File: config.mk
export PLATFORM = asap7
export DESIGN_NAME = normalizer_count
export DESIGN_NICKNAME = d
export VERILOG_FILES = /design/src/rtl/normalizer_count.sv
export SDC_FILE = /design/constraint.sdc
export NUM_CORES = 1
export LEC_CHECK = 0
export BUFFER_PORTS_ARGS = -buffer_cell BUFx2_ASAP7_75t_R
export CELL_PAD_IN_SITES_DETAIL_PLACEMENT = 1
export CELL_PAD_IN_SITES_GLOBAL_PLACEMENT = 1
export CORE_UTILIZATION = 38
export CORNER = TC
export DETAILED_ROUTE_END_ITERATION = 12
export GPL_TIMING_DRIVEN = 0
export PLACE_DENSITY = 0.73
export SLEW_MARGIN = 20
export SYNTH_ARGS = -nofsm -noshare
export SYNTH_HDL_FRONTEND = slang
export SYNTH_SLANG_ARGS = --single-unit
File: constraint.sdc
# times in ps, capacitances in fF
create_clock -name clk -period 530 [get_ports clk]
set_input_delay 26.5 -clock clk [delete_from_list [all_inputs] [get_ports clk]]
set_output_delay 26.5 -clock clk [all_outputs]
set_load 10 [all_outputs]
File: src/rtl/normalizer_count.sv
// normalizer_count: iterative CLZ/CTZ normalizer, one bit shifted per cycle.
// Optional zero-operand bypass enabled by macro NORMALIZER_ZERO_SKIP_EN.
module normalizer_count #(
  parameter int WIDTH = 32
) (
  input  logic             clk,
  input  logic             rst,
  input  logic             start,
  input  logic             Type,
  input  logic [WIDTH-1:0] A,
  output logic             busy,
  output logic             done,
  output logic [5:0]       Cnt,
  output logic [WIDTH-1:0] R
);

  localparam logic [5:0] CNT_MAX = 6'(WIDTH);

  typedef enum logic [1:0] {
    IDLE  = 2'd0,
    SHIFT = 2'd1,
    DONE  = 2'd2
  } state_e;

  state_e           state_q, state_d;
  logic [WIDTH-1:0] r_q, r_d;
  logic [5:0]       cnt_q, cnt_d;
  logic             type_q, type_d;

  logic accept;
  logic hit;
  logic stop;
  logic shift_en;
  logic zero_op;

  assign accept   = start && (state_q != SHIFT);
  assign hit      = type_q ? r_q[0] : r_q[WIDTH-1];
  assign stop     = hit || (cnt_q == CNT_MAX);
  assign shift_en = (state_q == SHIFT) && !stop;
  assign zero_op  = (A == '0);

  // State and datapath registers, cleared asynchronously
  always_ff @(posedge clk or posedge rst) begin
    if (rst) begin
      state_q <= IDLE;
      r_q     <= '0;
      cnt_q   <= '0;
      type_q  <= 1'b0;
    end else begin
      state_q <= state_d;
      r_q     <= r_d;
      cnt_q   <= cnt_d;
      type_q  <= type_d;
    end
  end

  // Next-state: accept from IDLE/DONE, leave SHIFT when the test hits
  always_comb begin
    state_d = state_q;
    unique case (state_q)
      IDLE, DONE: begin
        if (start) begin
`ifdef NORMALIZER_ZERO_SKIP_EN
          state_d = zero_op ? DONE : SHIFT;
`else
          state_d = SHIFT;
`endif
        end else begin
          state_d = IDLE;
        end
      end
      SHIFT: begin
        if (stop) state_d = DONE;
      end
      default: state_d = IDLE;
    endcase
  end

  // Datapath: capture on accept, one logical shift per SHIFT miss
  always_comb begin
    r_d    = r_q;
    cnt_d  = cnt_q;
    type_d = type_q;
    unique case (1'b1)
      accept: begin
        r_d    = A;
        cnt_d  = '0;
        type_d = Type;
`ifdef NORMALIZER_ZERO_SKIP_EN
        if (zero_op) begin
          r_d   = '0;
          cnt_d = CNT_MAX;
        end
`endif
      end
      shift_en: begin
        r_d   = type_q ? (r_q >> 1) : (r_q << 1);
        cnt_d = cnt_q + 6'd1;
      end
      default: ;
    endcase
  end

  // Outputs decoded from state only
  always_comb begin
    busy = (state_q == SHIFT);
    done = (state_q == DONE);
    Cnt  = cnt_q;
    R    = r_q;
  end

  logic unused_zero;
  assign unused_zero = zero_op;

endmodule

### After elaboration in Yosys (flattened, before gate mapping)

Index checks and enable logic that the tools add are counted.

| cells by class | value |
|---|---|
| add/sub/neg operators | 1 |
| equality and inequality tests | 5 |
| reduce and logical (&&, ||, !) cells | 7 |
| muxes and demuxes | 7 |

Operator list:

| kind | count |
|---|---|
| $pmux W32 S2 | 1 |
| $mux W32 | 1 |
| $pmux W6 S2 | 1 |
| $add A6 B1 Y6 const B | 1 |
| $eq A6 B6 Y1 const B | 1 |
| $ne A2 B1 Y1 const B | 2 |
| $pmux W2 S2 | 1 |
| $eq A2 B1 Y1 const B | 1 |
| $eq A2 B2 Y1 const B | 1 |
| $logic_and A1 B1 Y1 | 2 |
| $logic_not A2 Y1 | 1 |
| $mux W1 | 2 |
| $mux W2 | 1 |
| $reduce_bool A2 Y1 | 1 |
| $reduce_or A2 Y1 | 1 |
| $logic_not A1 Y1 | 1 |
| $logic_or A1 B1 Y1 | 1 |

| word-level totals | value |
|---|---|
| output and inout bits | 40 |
| register bits | 41 |
| logic and storage cells | 24 |
| input port bits | 36 |

### Logic depth before layout (Yosys ltp)

Gate-level depths: netlist (run 1).

| logic depth | value |
|---|---|
| word-level depth | 5 |
| gate-level depth with buffers | 7 |
| mapped depth without buffers | 5 |

### Worst setup path before layout (run 1)

Ideal clock, no wire load.

| timing | value |
|---|---|
| path kind | reg-to-reg |
| from | register cnt_q[0] (netlist: Cnt[0]) |
| to | register cnt_q[0] (netlist: Cnt[0]) |
| data arrival time | 255.8 ps |
| slack | 255.4 ps |
| data required time | 511.1 ps |
| cell stages (with the launch flop) | 7 |
| path through | DFFASRHQNx1 -> INVx3 -> OR5x1 -> NAND3x2 -> BUFx6f -> AND3x1 -> AO21x2 |

| on the way | value |
|---|---|
| longest elaborated chain between the ends | 5 |

Ends and longest elaborated chain:

| item | RTL line | source |
|---|---|---|
| start: declaration | 27 | `logic [5:0] cnt_q, cnt_d;` |
| start signal: assignment | 52 | `cnt_q <= cnt_d;` |
| branches (longest 5 deep; another with $add A6 B1 Y6) | - |  |

Several ways; the timed one is not identified.
A chain may end at the register's enable or synchronous reset.

### Final worst setup path (run 1)

| timing | value |
|---|---|
| from | register type_q |
| to | register r_q[0] (netlist: R[0]) |

| on the way | value |
|---|---|
| longest elaborated chain between the ends | 5 |

Ends and longest elaborated chain:

| item | RTL line | source |
|---|---|---|
| start: declaration | 28 | `logic type_q, type_d;` |
| start signal: assignment | 53 | `type_q <= type_d;` |
| $mux W1 | 37 | `assign hit = type_q ? r_q[0] : r_q[WIDTH-1];` |
| $logic_or A1 B1 Y1 | 38 | `assign stop = hit \|\| (cnt_q == CNT_MAX);` |
| $logic_not A1 Y1 | 39 | `assign shift_en = (state_q == SHIFT) && !stop;` |
| $logic_and A1 B1 Y1 | 39 |  |
| $pmux W32 S2 / $reduce_bool A2 Y1 (equally long branches) | - |  |
| end signal: assignment | 51 | `r_q <= r_d;` |
| end: declaration | 26 | `logic [WIDTH-1:0] r_q, r_d;` |

Several ways; a longest one is shown, not always the timed one.

==> out/results.tsv, run 1 <==
stage	metric	value	unit
status	status	completed	
sta	setup-tns-final	0	ps
grt	grt_pass1_vias	3121	
finish	postLayoutCoreUtil	48.98	%
place	hpwl	685.9	microns
worst_setup_path	cp-start-kind	flip-flop	
power_and_ir_drop	power_density	16430	nW/um^2
synthesis	syn_area_per_cell	0.1297	sq um
grt	grtUsageTotal	7.648	%
worst_setup_path	crit_fanout	10	
synthesis	synthSimpleGateAreaFrac	20.09	%
finish	nets	460	
worst_setup_path	crit_required	569	ps
job	max_cap_violations	0	
finish	multiInputGateArea	19.16	sq um
drt	ant_nets	0	
floorplan	coreArea	100.3	sq um
synthesis	ys_seq_area_share	40.33	%
synthesis	synthFlopType	DFFASRHQNx1	
synthesis	synth-seq-cells	41	
sta	setup_viol	0	
finish	layout-drive-gt1-share	43.40	%
place	portBuffers	75	
clock_network	clk_pin_slew	38	ps
floorplan	pin_count	76	
drt	wl_per_cell	1.813	microns
finish	diodes	0	
synthesis	synth_comb_area_leader	compound AO/OA/AOI/OAI gates	
place	gp_congestion	0.5142	
sta	tightest_slew	85.45	ps
synthesis	synth_compound_area_share	29.63	%
clock_network	numCtsBuffers	5	
clock_network	root_buffer	BUFx2	
drt	vias	3032	
clock_network	cts_resized	0	
sta	fmax	3.505	GHz
power_and_ir_drop	p_leak	33.82	nW
hold_path	hold_class	primary input to flip-flop	
finish	fin_area	49.15	sq um
synthesis	netlist-cell-type-count	27	
finish	final_cell_mix	BUFx2, AO21x1, DFFASRHQNx1, TIEHIx1, INVx1	
drt	m3_length	436	microns
floorplan	dieArea	145.7	sq um
finish	syn2layout_area_growth	27.54	%
drt	drc	0	
synthesis	synth_cells	297	
sta	finalCritPeriodShare	53.83	%
drt	routedLengthm2	380	microns
synthesis	yosysWarnings	1	
sta	rsz0062_at_grt	no	
worst_setup_path	arrival	324	ps
clock_network	cts_setup_buffers	0	
grt	grt-ovfl-total	0	
sta	final_max_slew_viol_count	0	
synthesis	synth.cell_area	38.54	sq um
sta	worst_slew_margin_rel	73.30	%
place	place_inst	487	
floorplan	start_util	38.40	%
finish	regArea	15.54	sq um
drt	dr.pass1.iters	2	
grt	grt_max_degree	25	
sta	min_period	285.3	ps
clock_network	clk_latency	54	ps
clock_network	cts.htree.levels	2	
drt	via_per_inst	6.088	
synthesis	synthAdderAreaFrac	0	%
drt	initialDrtViolationCount	68	
finish	layout.cells.non_filler	498	
worst_setup_path	end_kind	flip-flop	
power_and_ir_drop	peakVddDrop	4.785	mV
synthesis	ys_async_sr_fraction	100.0	%
clock_network	clockBufferDepth	2	
worst_setup_path	crit_type	flip-flop to flip-flop	
finish	fillers	759	
floorplan	fp.dieH	12.07	microns
finish	final_common_cell	BUFx2	
drt	routed_wl	903	microns
clock_network	cts_tree	done	
clock_network	clock-sinks	41	
place	place_area	48.25	sq um
sta	hold_viol	0	
floorplan	die_w	12.07	microns
synthesis	synth-xor-area-share	0	%
grt	grt_pass1_wl	1.469	mm
sta	fin_skew	5.706	ps
drt	wl_m4	49	microns
floorplan	fp-row-count	37	
[worst max-delay path, cell delays in order, from the launching register on]
cell and delay (ps):
DFFASRHQNx1 84, INVx1 34, AO21x2 38, AND3x1 28, BUFx3 28, BUFx6f 29
OA21x2 25
[sequential cells by signal (all words and copies together), names as in the netlist]
register	flops
state_q	2
type_q	1
Cnt	6
R	32
[through the flow]
| step | total power [W] | worst slack (ps) | hold WS, ps |
|---|---|---|---|
| 6_report | 0.0008073 | 244.7 | 6.061 |
| 5_1_grt | 0.0008385 | 235.8 | 2.860 |
| 4_1_cts | 0.0008134 | 244.2 | 2.025 |
| 3_5_place_dp | 0.0007676 | 253.2 | 48.73 |
| 3_3_place_gp | 0.0007623 | 255.3 | 54.95 |
| 2_1_floorplan | 0.0006724 | 255.4 | 33.66 |
[power by group]
part           internal (W)  switching [W]
clock network     0.0000178      0.0000294
registers          0.000154      0.0000489
logic              0.000215       0.000342
total              0.000387       0.000420
[synth_stat cells, types with 4 or more instances]
master	n	area share (%)
AO21x1	42	9.5
DFFASRHQNx1	41	40
INVx1	37	4.2
AND2x2	34	7.7
NAND2x1	34	7.7
OA211x2	30	9.1
AOI21x1	29	8.8
BUFx2	11	2.1
AND3x1	7	1.6
BUFx6f	4	1.5
[path summary, 6_finish.rpt]
path                       startpoint      to  slack, ps  depth (start not counted)
min reg2reg                    Cnt[5]  Cnt[5]         73                          2
min                             A[11]   R[11]          6                          4
min in group asynchronous         rst   R[14]         16                          4
max in group asynchronous         rst    R[6]        436                          5
max                            type_q    R[0]        245                          6
max reg2reg                    type_q    R[0]        245                          6
[area by class of cell]
| type | count | share of cell area [%] |
|---|---|---|
| tie cells | 41 | 3.649 |
| inverters | 41 | 3.916 |
| flip-flops and latches | 41 | 31.62 |
| well taps | 74 | 4.390 |
| plain buffers | 20 | 3.827 |
| multi-input cells | 194 | 38.98 |
| repair buffers | 80 | 12.37 |
| clock buffers | 7 | 1.246 |
[logic make-up after synthesis]
kind of cell           count (synthesis)
AO/OA/AOI/OAI                        109
buffers and inverters                 61
flip-flops                            41
other                                  1
AND/OR/NAND/NOR                       85
[what timing repair did]
action	in CTS	in global routing
hold buffers	3	1
endpoints found under the hold margin	18	1
endpoints found under the setup margin	0	0
[routing by layer]
layer | GRT usage (%) | part of all wire, % | vias up
M7 | 0 | 0 | -
M1 | - | - | 1195
M2 | 17.21 | 42 | 1665
M6 | 0 | 0 | 0
M4 | 2.228 | 5.4 | 41
M3 | 15.59 | 48 | 131
M5 | 2.333 | 4.0 | 0
Note: power is estimated with default switching activity, not from simulation.
==> run 2, diff against run 1 <==
--- a/config.mk
+++ b/config.mk
@@ -12,7 +12,7 @@
 export CORNER = TC
 export DETAILED_ROUTE_END_ITERATION = 12
 export GPL_TIMING_DRIVEN = 0
-export PLACE_DENSITY = 0.73
+export PLACE_DENSITY = 0.76
 export SLEW_MARGIN = 20
 export SYNTH_ARGS = -nofsm -noshare
 export SYNTH_HDL_FRONTEND = slang
==> constraint.sdc (replaced) <==
# times in ps, capacitances in fF
create_clock -name clk -period 260 [get_ports clk]
set_input_delay 13 -clock clk [delete_from_list [all_inputs] [get_ports clk]]
set_output_delay 13 -clock clk [all_outputs]
set_load 10 [all_outputs]
==> run 2 against run 1 <==
Against the previous run: the run now ends with setup timing unresolved; non-clock buffer count is 47 higher; largest power group unchanged; die area stayed put; clock-buffer cell count is 1 lower; critical path depth stayed put; flip-flop and latch count stayed put; cell area is 9.5% higher; critical endpoint is now R[7]; clock skew is 0.56 ps higher; hold slack worse by 3.4 ps; setup slack worse by 250 ps; sequential share of layout area is 2.7 points lower; global-route usage is 0.51 points higher; combinational power is 120% higher.
==> out/results.tsv, run 2 (synthesized netlist as in run 1, its figures left out) <==
stage	metric	value	unit	change
drt	initialDrtViolationCount	91		was 68
worst_setup_path	arrival	310	ps	was 324 ps
grt	grt_pass1_wl	1.573	mm	was 1.469 mm
clock_network	clock-sinks	41		unchanged
sta	setup_slack	-4.760	ps	was 244.7 ps
power_and_ir_drop	p_leak	40.30	nW	was 33.82 nW
floorplan	start_util	38.40	%	unchanged
clock_network	clk_pin_slew	43	ps	was 38 ps
worst_setup_path	end_kind	flip-flop		unchanged
sta	setup_viol	3		was 0
drt	routed_wl	968	microns	was 903 microns
sta	final_max_slew_viol_count	0		unchanged
grt	grtUsageTotal	8.159	%	was 7.648%
drt	m3_length	464	microns	was 436 microns
sta	worst_slew_margin_rel	65.57	%	was 73.30%
finish	largest_reg_flops	32		unchanged
clock_network	root_buffer	BUFx2		unchanged
finish	nets	508		was 460
power_and_ir_drop	netSwitchingFraction	50.99	%	was 52.01%
worst_setup_path	crit_type	flip-flop to flip-flop		unchanged
power_and_ir_drop	p_comb_share	70.7	%	was 69.0%
finish	syn2layout_area_growth	39.69	%	was 27.54%
job	max_cap_violations	0		unchanged
drt	dr.pass1.iters	3		was 2
drt	vias	3298		was 3,032
power_and_ir_drop	power_density	32490	nW/um^2	was 16,430 nW/um^2
sta	fin_skew	6.261	ps	was 5.706 ps
drt	wl_m4	71	microns	was 49 microns
clock_network	numCtsBuffers	5		unchanged
power_and_ir_drop	p_seq_share	23.3	%	was 25.2%
sta	rsz0062_at_grt	yes		was no
floorplan	fp-row-count	37		unchanged
worst_setup_path	cp-start-kind	flip-flop		unchanged
power_and_ir_drop	power.switching	0.0008916	W	was 0.0004199 W
finish	layout-drive-gt1-share	49.89	%	was 43.40%
floorplan	coreArea	100.3	sq um	unchanged
worst_setup_path	crit_required	305	ps	was 569 ps
grt	grt_max_degree	25		unchanged
clock_network	cts_tree	done		unchanged
drt	routedLengthm2	397	microns	was 380 microns
grt	grt_pass1_vias	3325		was 3,121
sta	finalCritPeriodShare	101.8	%	was 53.83%
finish	postLayoutCoreUtil	53.65	%	was 48.98%
power_and_ir_drop	pwr-share-clk	6.0	%	was 5.8%
sta	hold_viol	0		unchanged
sta	min_period	264.8	ps	was 285.3 ps
hold_path	hold_class	primary input to flip-flop		unchanged
drt	via_per_inst	6.029		was 6.088
place	gp_congestion	0.5225		was 0.5142
floorplan	fp.dieH	12.07	microns	unchanged
clock_network	clk_latency	57	ps	was 54 ps
drt	drc	0		unchanged
place	portBuffers	75		unchanged
finish	diodes	0		unchanged
worst_setup_path	crit_fanout	5		was 10
drt	ant_nets	0		unchanged
place	hpwl	674.5	microns	was 685.9 microns
clock_network	cts.htree.levels	2		unchanged
status	violations	setup timing		
floorplan	die_w	12.07	microns	unchanged
finish	final_cell_mix	BUFx2, AO21x1, DFFASRHQNx1, TIEHIx1		was BUFx2, AO21x1, DFFASRHQNx1, TIEHIx1, INVx1
floorplan	dieArea	145.7	sq um	unchanged
sta	fmax	3.777	GHz	was 3.505 GHz
power_and_ir_drop	peakVddDrop	8.685	mV	was 4.785 mV
finish	fin_area	53.83	sq um	was 49.15 sq um
status	status	finished, violations left		was completed
power_and_ir_drop	internal_power	0.0008570	W	was 0.0003874 W
drt	wl_per_cell	1.770	microns	was 1.813 microns
clock_network	clockBufferDepth	2		unchanged
place	place_area	48.65	sq um	was 48.25 sq um
finish	final_common_cell	BUFx2		unchanged
grt	grt-ovfl-total	0		unchanged
floorplan	pin_count	76		unchanged
sta	tightest_slew	110.2	ps	was 85.45 ps
worst_setup_path	rrSetupSlack	-5	ps	was 245 ps
[run 2: cell count changes in the layout (fill, tap and decap cells not counted), sizes merged]
cell | before | now
NAND3 | 1 | 2
BUF | 107 | 153
INV | 41 | 43
[run 2: routing by layer]
layer	vias up	part of all wire [%]	track usage, %
M1	1293	-	-
M2	1798	41	18.84
M3	169	48	16.44
M4	38	7.3	2.282
M5	0	3.5	2.305
M6	0	0	0
M7	-	0	0
[run 2: what timing repair did]
item,CTS,global route
gates cloned,2,0
pin swaps,1,26
hold buffers,35,0
setup buffers,10,5
setup endpoints to repair,35,35
gates resized for setup,6,5
endpoints found under the hold margin,56,0
[run 2: power groups by stage]
stage / registers, W / logic (W) / clock network [W]
3_5_place_dp: 0.000422 / 0.00117 / 0
6_report: 0.000407 / 0.00124 / 0.000104
2_1_floorplan: 0.000400 / 0.000995 / 0
3_3_place_gp: 0.000422 / 0.00116 / 0
5_1_grt: 0.000416 / 0.00128 / 0.000111
4_1_cts: 0.000408 / 0.00122 / 0.000105
[run 2: stage by stage]
step / hold slack [ps] / setup TNS (ps) / cells / setup WS, ps / power (W)
2_1_floorplan: 20.16 / -47.30 / 337 / -12.62 / 0.001395
3_3_place_gp: 41.53 / -305.2 / 486 / -12.47 / 0.001579
3_5_place_dp: 42.34 / -276.7 / 487 / -11.79 / 0.001589
4_1_cts: 2.342 / -16.41 / 542 / -5.529 / 0.001731
5_1_grt: 1.171 / -111.7 / 547 / -6.910 / 0.001813
6_report: 2.664 / -10.51 / 547 / -4.760 / 0.001749
[run 2: path summary, 6_finish.rpt]
check	startpoint	to	depth (start not counted)
worst max-delay path	Cnt[0]	R[7]	6
min in group asynchronous	rst	R[25]	4
worst min register to register	R[6]	R[5]	2
max in group asynchronous	rst	type_q	5
worst min-delay path	A[31]	R[31]	4
worst max register to register	Cnt[0]	R[7]	6
[run 2: worst max-delay path, stage by stage (launching register included)]
cell	delay, ps
DFFASRHQNx1	76
INVx3	12
OR5x1	61
NAND3x2	35
BUFx3	26
OA211x2	26
AO21x1	16
[run 2: final cells by class]
type,count,area (sq um)
inverters,41,1.968
clock buffers,6,0.5686
fillers,773,46.51
flip-flops and latches,41,15.54
well taps,74,2.158
clock inverters,2,0.1458
repair buffers,127,9.652
plain buffers,20,2.552
multi-input cells,195,19.45
tie cells,41,1.793
==> run 3, diff against run 2 <==
--- a/config.mk
+++ b/config.mk
@@ -12,7 +12,7 @@
 export CORNER = TC
 export DETAILED_ROUTE_END_ITERATION = 12
 export GPL_TIMING_DRIVEN = 0
-export PLACE_DENSITY = 0.76
+export PLACE_DENSITY_LB_ADDON = 0.2
 export SLEW_MARGIN = 20
 export SYNTH_ARGS = -nofsm -noshare
 export SYNTH_HDL_FRONTEND = slang
==> run 3 against run 2 <==
Against the previous run: the flow still finishes with violations (setup timing); register-to-register slack improved by 3 ps; sequential power about the same; cell area increased by 0.27%; largest power group unchanged; utilization increased by 0.15 points; clock power decreased by 8%; setup slack improved by 2.9 ps; via count increased by 1.2%; largest cell class unchanged; combinational power about the same; clock skew decreased by 1.1 ps; routed wire length increased by 0.52%.
==> out/results.tsv, run 3 (synthesized netlist as in run 1, its figures left out) <==
stage	metric	value	unit	change
drt	wl_per_cell	1.776	microns	was 1.770 microns
finish	syn2layout_area_growth	40.07	%	was 39.69%
grt	grt_pass1_vias	3339		was 3,325
grt	grtUsageTotal	8.252	%	was 8.159%
place	hpwl	670.2	microns	was 674.5 microns
finish	nets	510		was 508
sta	fin_skew	5.185	ps	was 6.261 ps
finish	largest_reg_flops	32		unchanged
sta	hold_viol	0		unchanged
power_and_ir_drop	internal_power	0.0008581	W	was 0.0008570 W
worst_setup_path	crit_required	303	ps	was 305 ps
finish	diodes	0		unchanged
worst_setup_path	arrival	305	ps	was 310 ps
worst_setup_path	regToRegStartpoint	Cnt[0]		unchanged
sta	setup-tns-final	-4.130	ps	was -10.51 ps
finish	final_common_cell	BUFx2		unchanged
worst_setup_path	rrSetupSlack	-2	ps	was -5 ps
sta	setup_viol	4		was 3
clock_network	cts.htree.levels	2		unchanged
place	portBuffers	75		unchanged
grt	use_m2	18.57	%	was 18.84%
grt	use_m4	2.255	%	was 2.282%
power_and_ir_drop	p_seq_share	23.4	%	was 23.3%
finish	multiInputGateArea	19.46	sq um	was 19.45 sq um
sta	final_max_slew_viol_count	0		unchanged
worst_setup_path	crit_type	flip-flop to flip-flop		unchanged
sta	worst_slew_margin_rel	72.47	%	was 65.57%
grt	grt_max_degree	25		unchanged
place	gp_congestion	0.5243		was 0.5225
sta	min_period	261.8	ps	was 264.8 ps
finish	layout-drive-gt1-share	50.21	%	was 49.89%
power_and_ir_drop	power_density	32320	nW/um^2	was 32,490 nW/um^2
sta	finalCritPeriodShare	100.7	%	was 101.8%
hold_path	hold_class	primary input to asynchronous set/reset pin		was primary input to flip-flop
power_and_ir_drop	p_leak	40.58	nW	was 40.30 nW
place	dp_slack	-14.04	ps	was -11.79 ps
floorplan	dieArea	145.7	sq um	unchanged
floorplan	start_util	38.40	%	unchanged
floorplan	coreArea	100.3	sq um	unchanged
status	violations	setup timing		unchanged
job	max_cap_violations	0		unchanged
sta	fmax	3.820	GHz	was 3.777 GHz
grt	busiest_layer	M2		unchanged
worst_setup_path	end_kind	flip-flop		unchanged
worst_setup_path	r2r_cells	6		unchanged
drt	routed_wl	973	microns	was 968 microns
status	status	finished, violations left		unchanged
clock_network	clockBufferDepth	2		unchanged
worst_setup_path	startpoint	Cnt[0]		unchanged
finish	regArea	15.54	sq um	unchanged
sta	setup_slack	-1.813	ps	was -4.760 ps
power_and_ir_drop	pwr-share-clk	5.5	%	was 6.0%
drt	vias	3336		was 3,298
drt	via_per_inst	6.088		was 6.029
grt	grt-ovfl-total	0		unchanged
grt	use_m3	17.31	%	was 16.44%
clock_network	numCtsBuffers	5		unchanged
power_and_ir_drop	netSwitchingFraction	50.82	%	was 50.99%
sta	whs	3.622	ps	was 2.664 ps
floorplan	die_w	12.07	microns	unchanged
sta	rsz0062_at_grt	yes		unchanged
worst_setup_path	cp-start-kind	flip-flop		unchanged
sta	tightest_slew	88.10	ps	was 110.2 ps
clock_network	clock-sinks	41		unchanged
drt	initialDrtViolationCount	61		was 91
grt	grt_pass1_wl	1.578	mm	was 1.573 mm
floorplan	pin_count	76		unchanged
worst_setup_path	crit_fanout	5		unchanged
finish	fillers	796		was 773
power_and_ir_drop	power.switching	0.0008865	W	was 0.0008916 W
clock_network	clk_latency	54	ps	was 57 ps
floorplan	fp-row-count	37		unchanged
floorplan	fp.dieH	12.07	microns	unchanged
finish	final_cell_mix	BUFx2, AO21x1, DFFASRHQNx1, TIEHIx1		unchanged
drt	drc	0		unchanged
drt	ant_nets	0		unchanged
clock_network	cts_tree	done		unchanged
worst_setup_path	r2r-end	Cnt[0]		was R[7]
power_and_ir_drop	peakVddDrop	8.595	mV	was 8.685 mV
clock_network	root_buffer	BUFx2		unchanged
drt	dr.pass1.iters	2		was 3
power_and_ir_drop	p_comb_share	71.1	%	was 70.7%
worst_setup_path	cp-endpoint	Cnt[0]		was R[7]
clock_network	clk_pin_slew	37	ps	was 43 ps
power_and_ir_drop	power	0.001745	W	was 0.001749 W
-- run 3: layout make-up --
type                            instances  area share (%)
Timing Repair Buffer                  129           18.31
Clock buffer                            7           1.135
Tie cell                               41           3.323
Inverter                               41           3.647
Tap cell                               74           3.998
Multi-Input combinational cell        195           36.06
Sequential cell                        41           28.80
Buffer                                 20           4.727
-- run 3: worst min path at each step --
stage / startpoint / to / slack [ps] / cells after the start
floorplan: start / state_q[0] / 20 / 1
global placement: start / state_q[0] / 42 / 2
detailed placement: rst / R[20] / 36 / 2
CTS: rst / R[20] / 4 / 4
global route: Type / type_q / 4 / 4
finish: rst / R[20] / 4 / 4
-- run 3: what timing repair did --
action                                  4_1_cts  5_1_grt
pin swaps                                     6        2
endpoints found under the setup margin       36       36
gates cloned                                  3        0
setup buffers                                12        4
hold buffers                                 35        0
resized for setup                             5        6
endpoints found under the hold margin        50        0
-- run 3: worst max-delay path: stages (launching register included) --
cell and delay (ps):
DFFASRHQNx1 76, INVx3 11, OR5x2 63, NAND3x2 31, BUFx6f 26, AND3x1 25, AO21x2 17
-- run 3: power by group through the flow --
stage | registers, W | logic, W | clock network, W
floorplan | 0.000400 | 0.000995 | 0
global placement | 0.000422 | 0.00116 | 0
detailed placement | 0.000422 | 0.00117 | 0
CTS | 0.000409 | 0.00122 | 0.0000969
global route | 0.000418 | 0.00129 | 0.000102
finish | 0.000409 | 0.00124 | 0.0000957
-- run 3: through the flow --
stage / util (%) / instance area, sq um / cells
floorplan: - / 40.78 / 337
global placement: 48.24 / 48.41 / 486
detailed placement: 48.58 / 48.74 / 487
CTS: 53.18 / 53.36 / 544
global route: 53.79 / 53.98 / 548
finish: 53.79 / 53.98 / 548
-- run 3: routing by layer --
layer	vias to the layer above	routed length, microns
M7	-	0
M6	0	0
M5	0	31
M4	43	72
M3	184	484
M2	1813	384
M1	1296	-
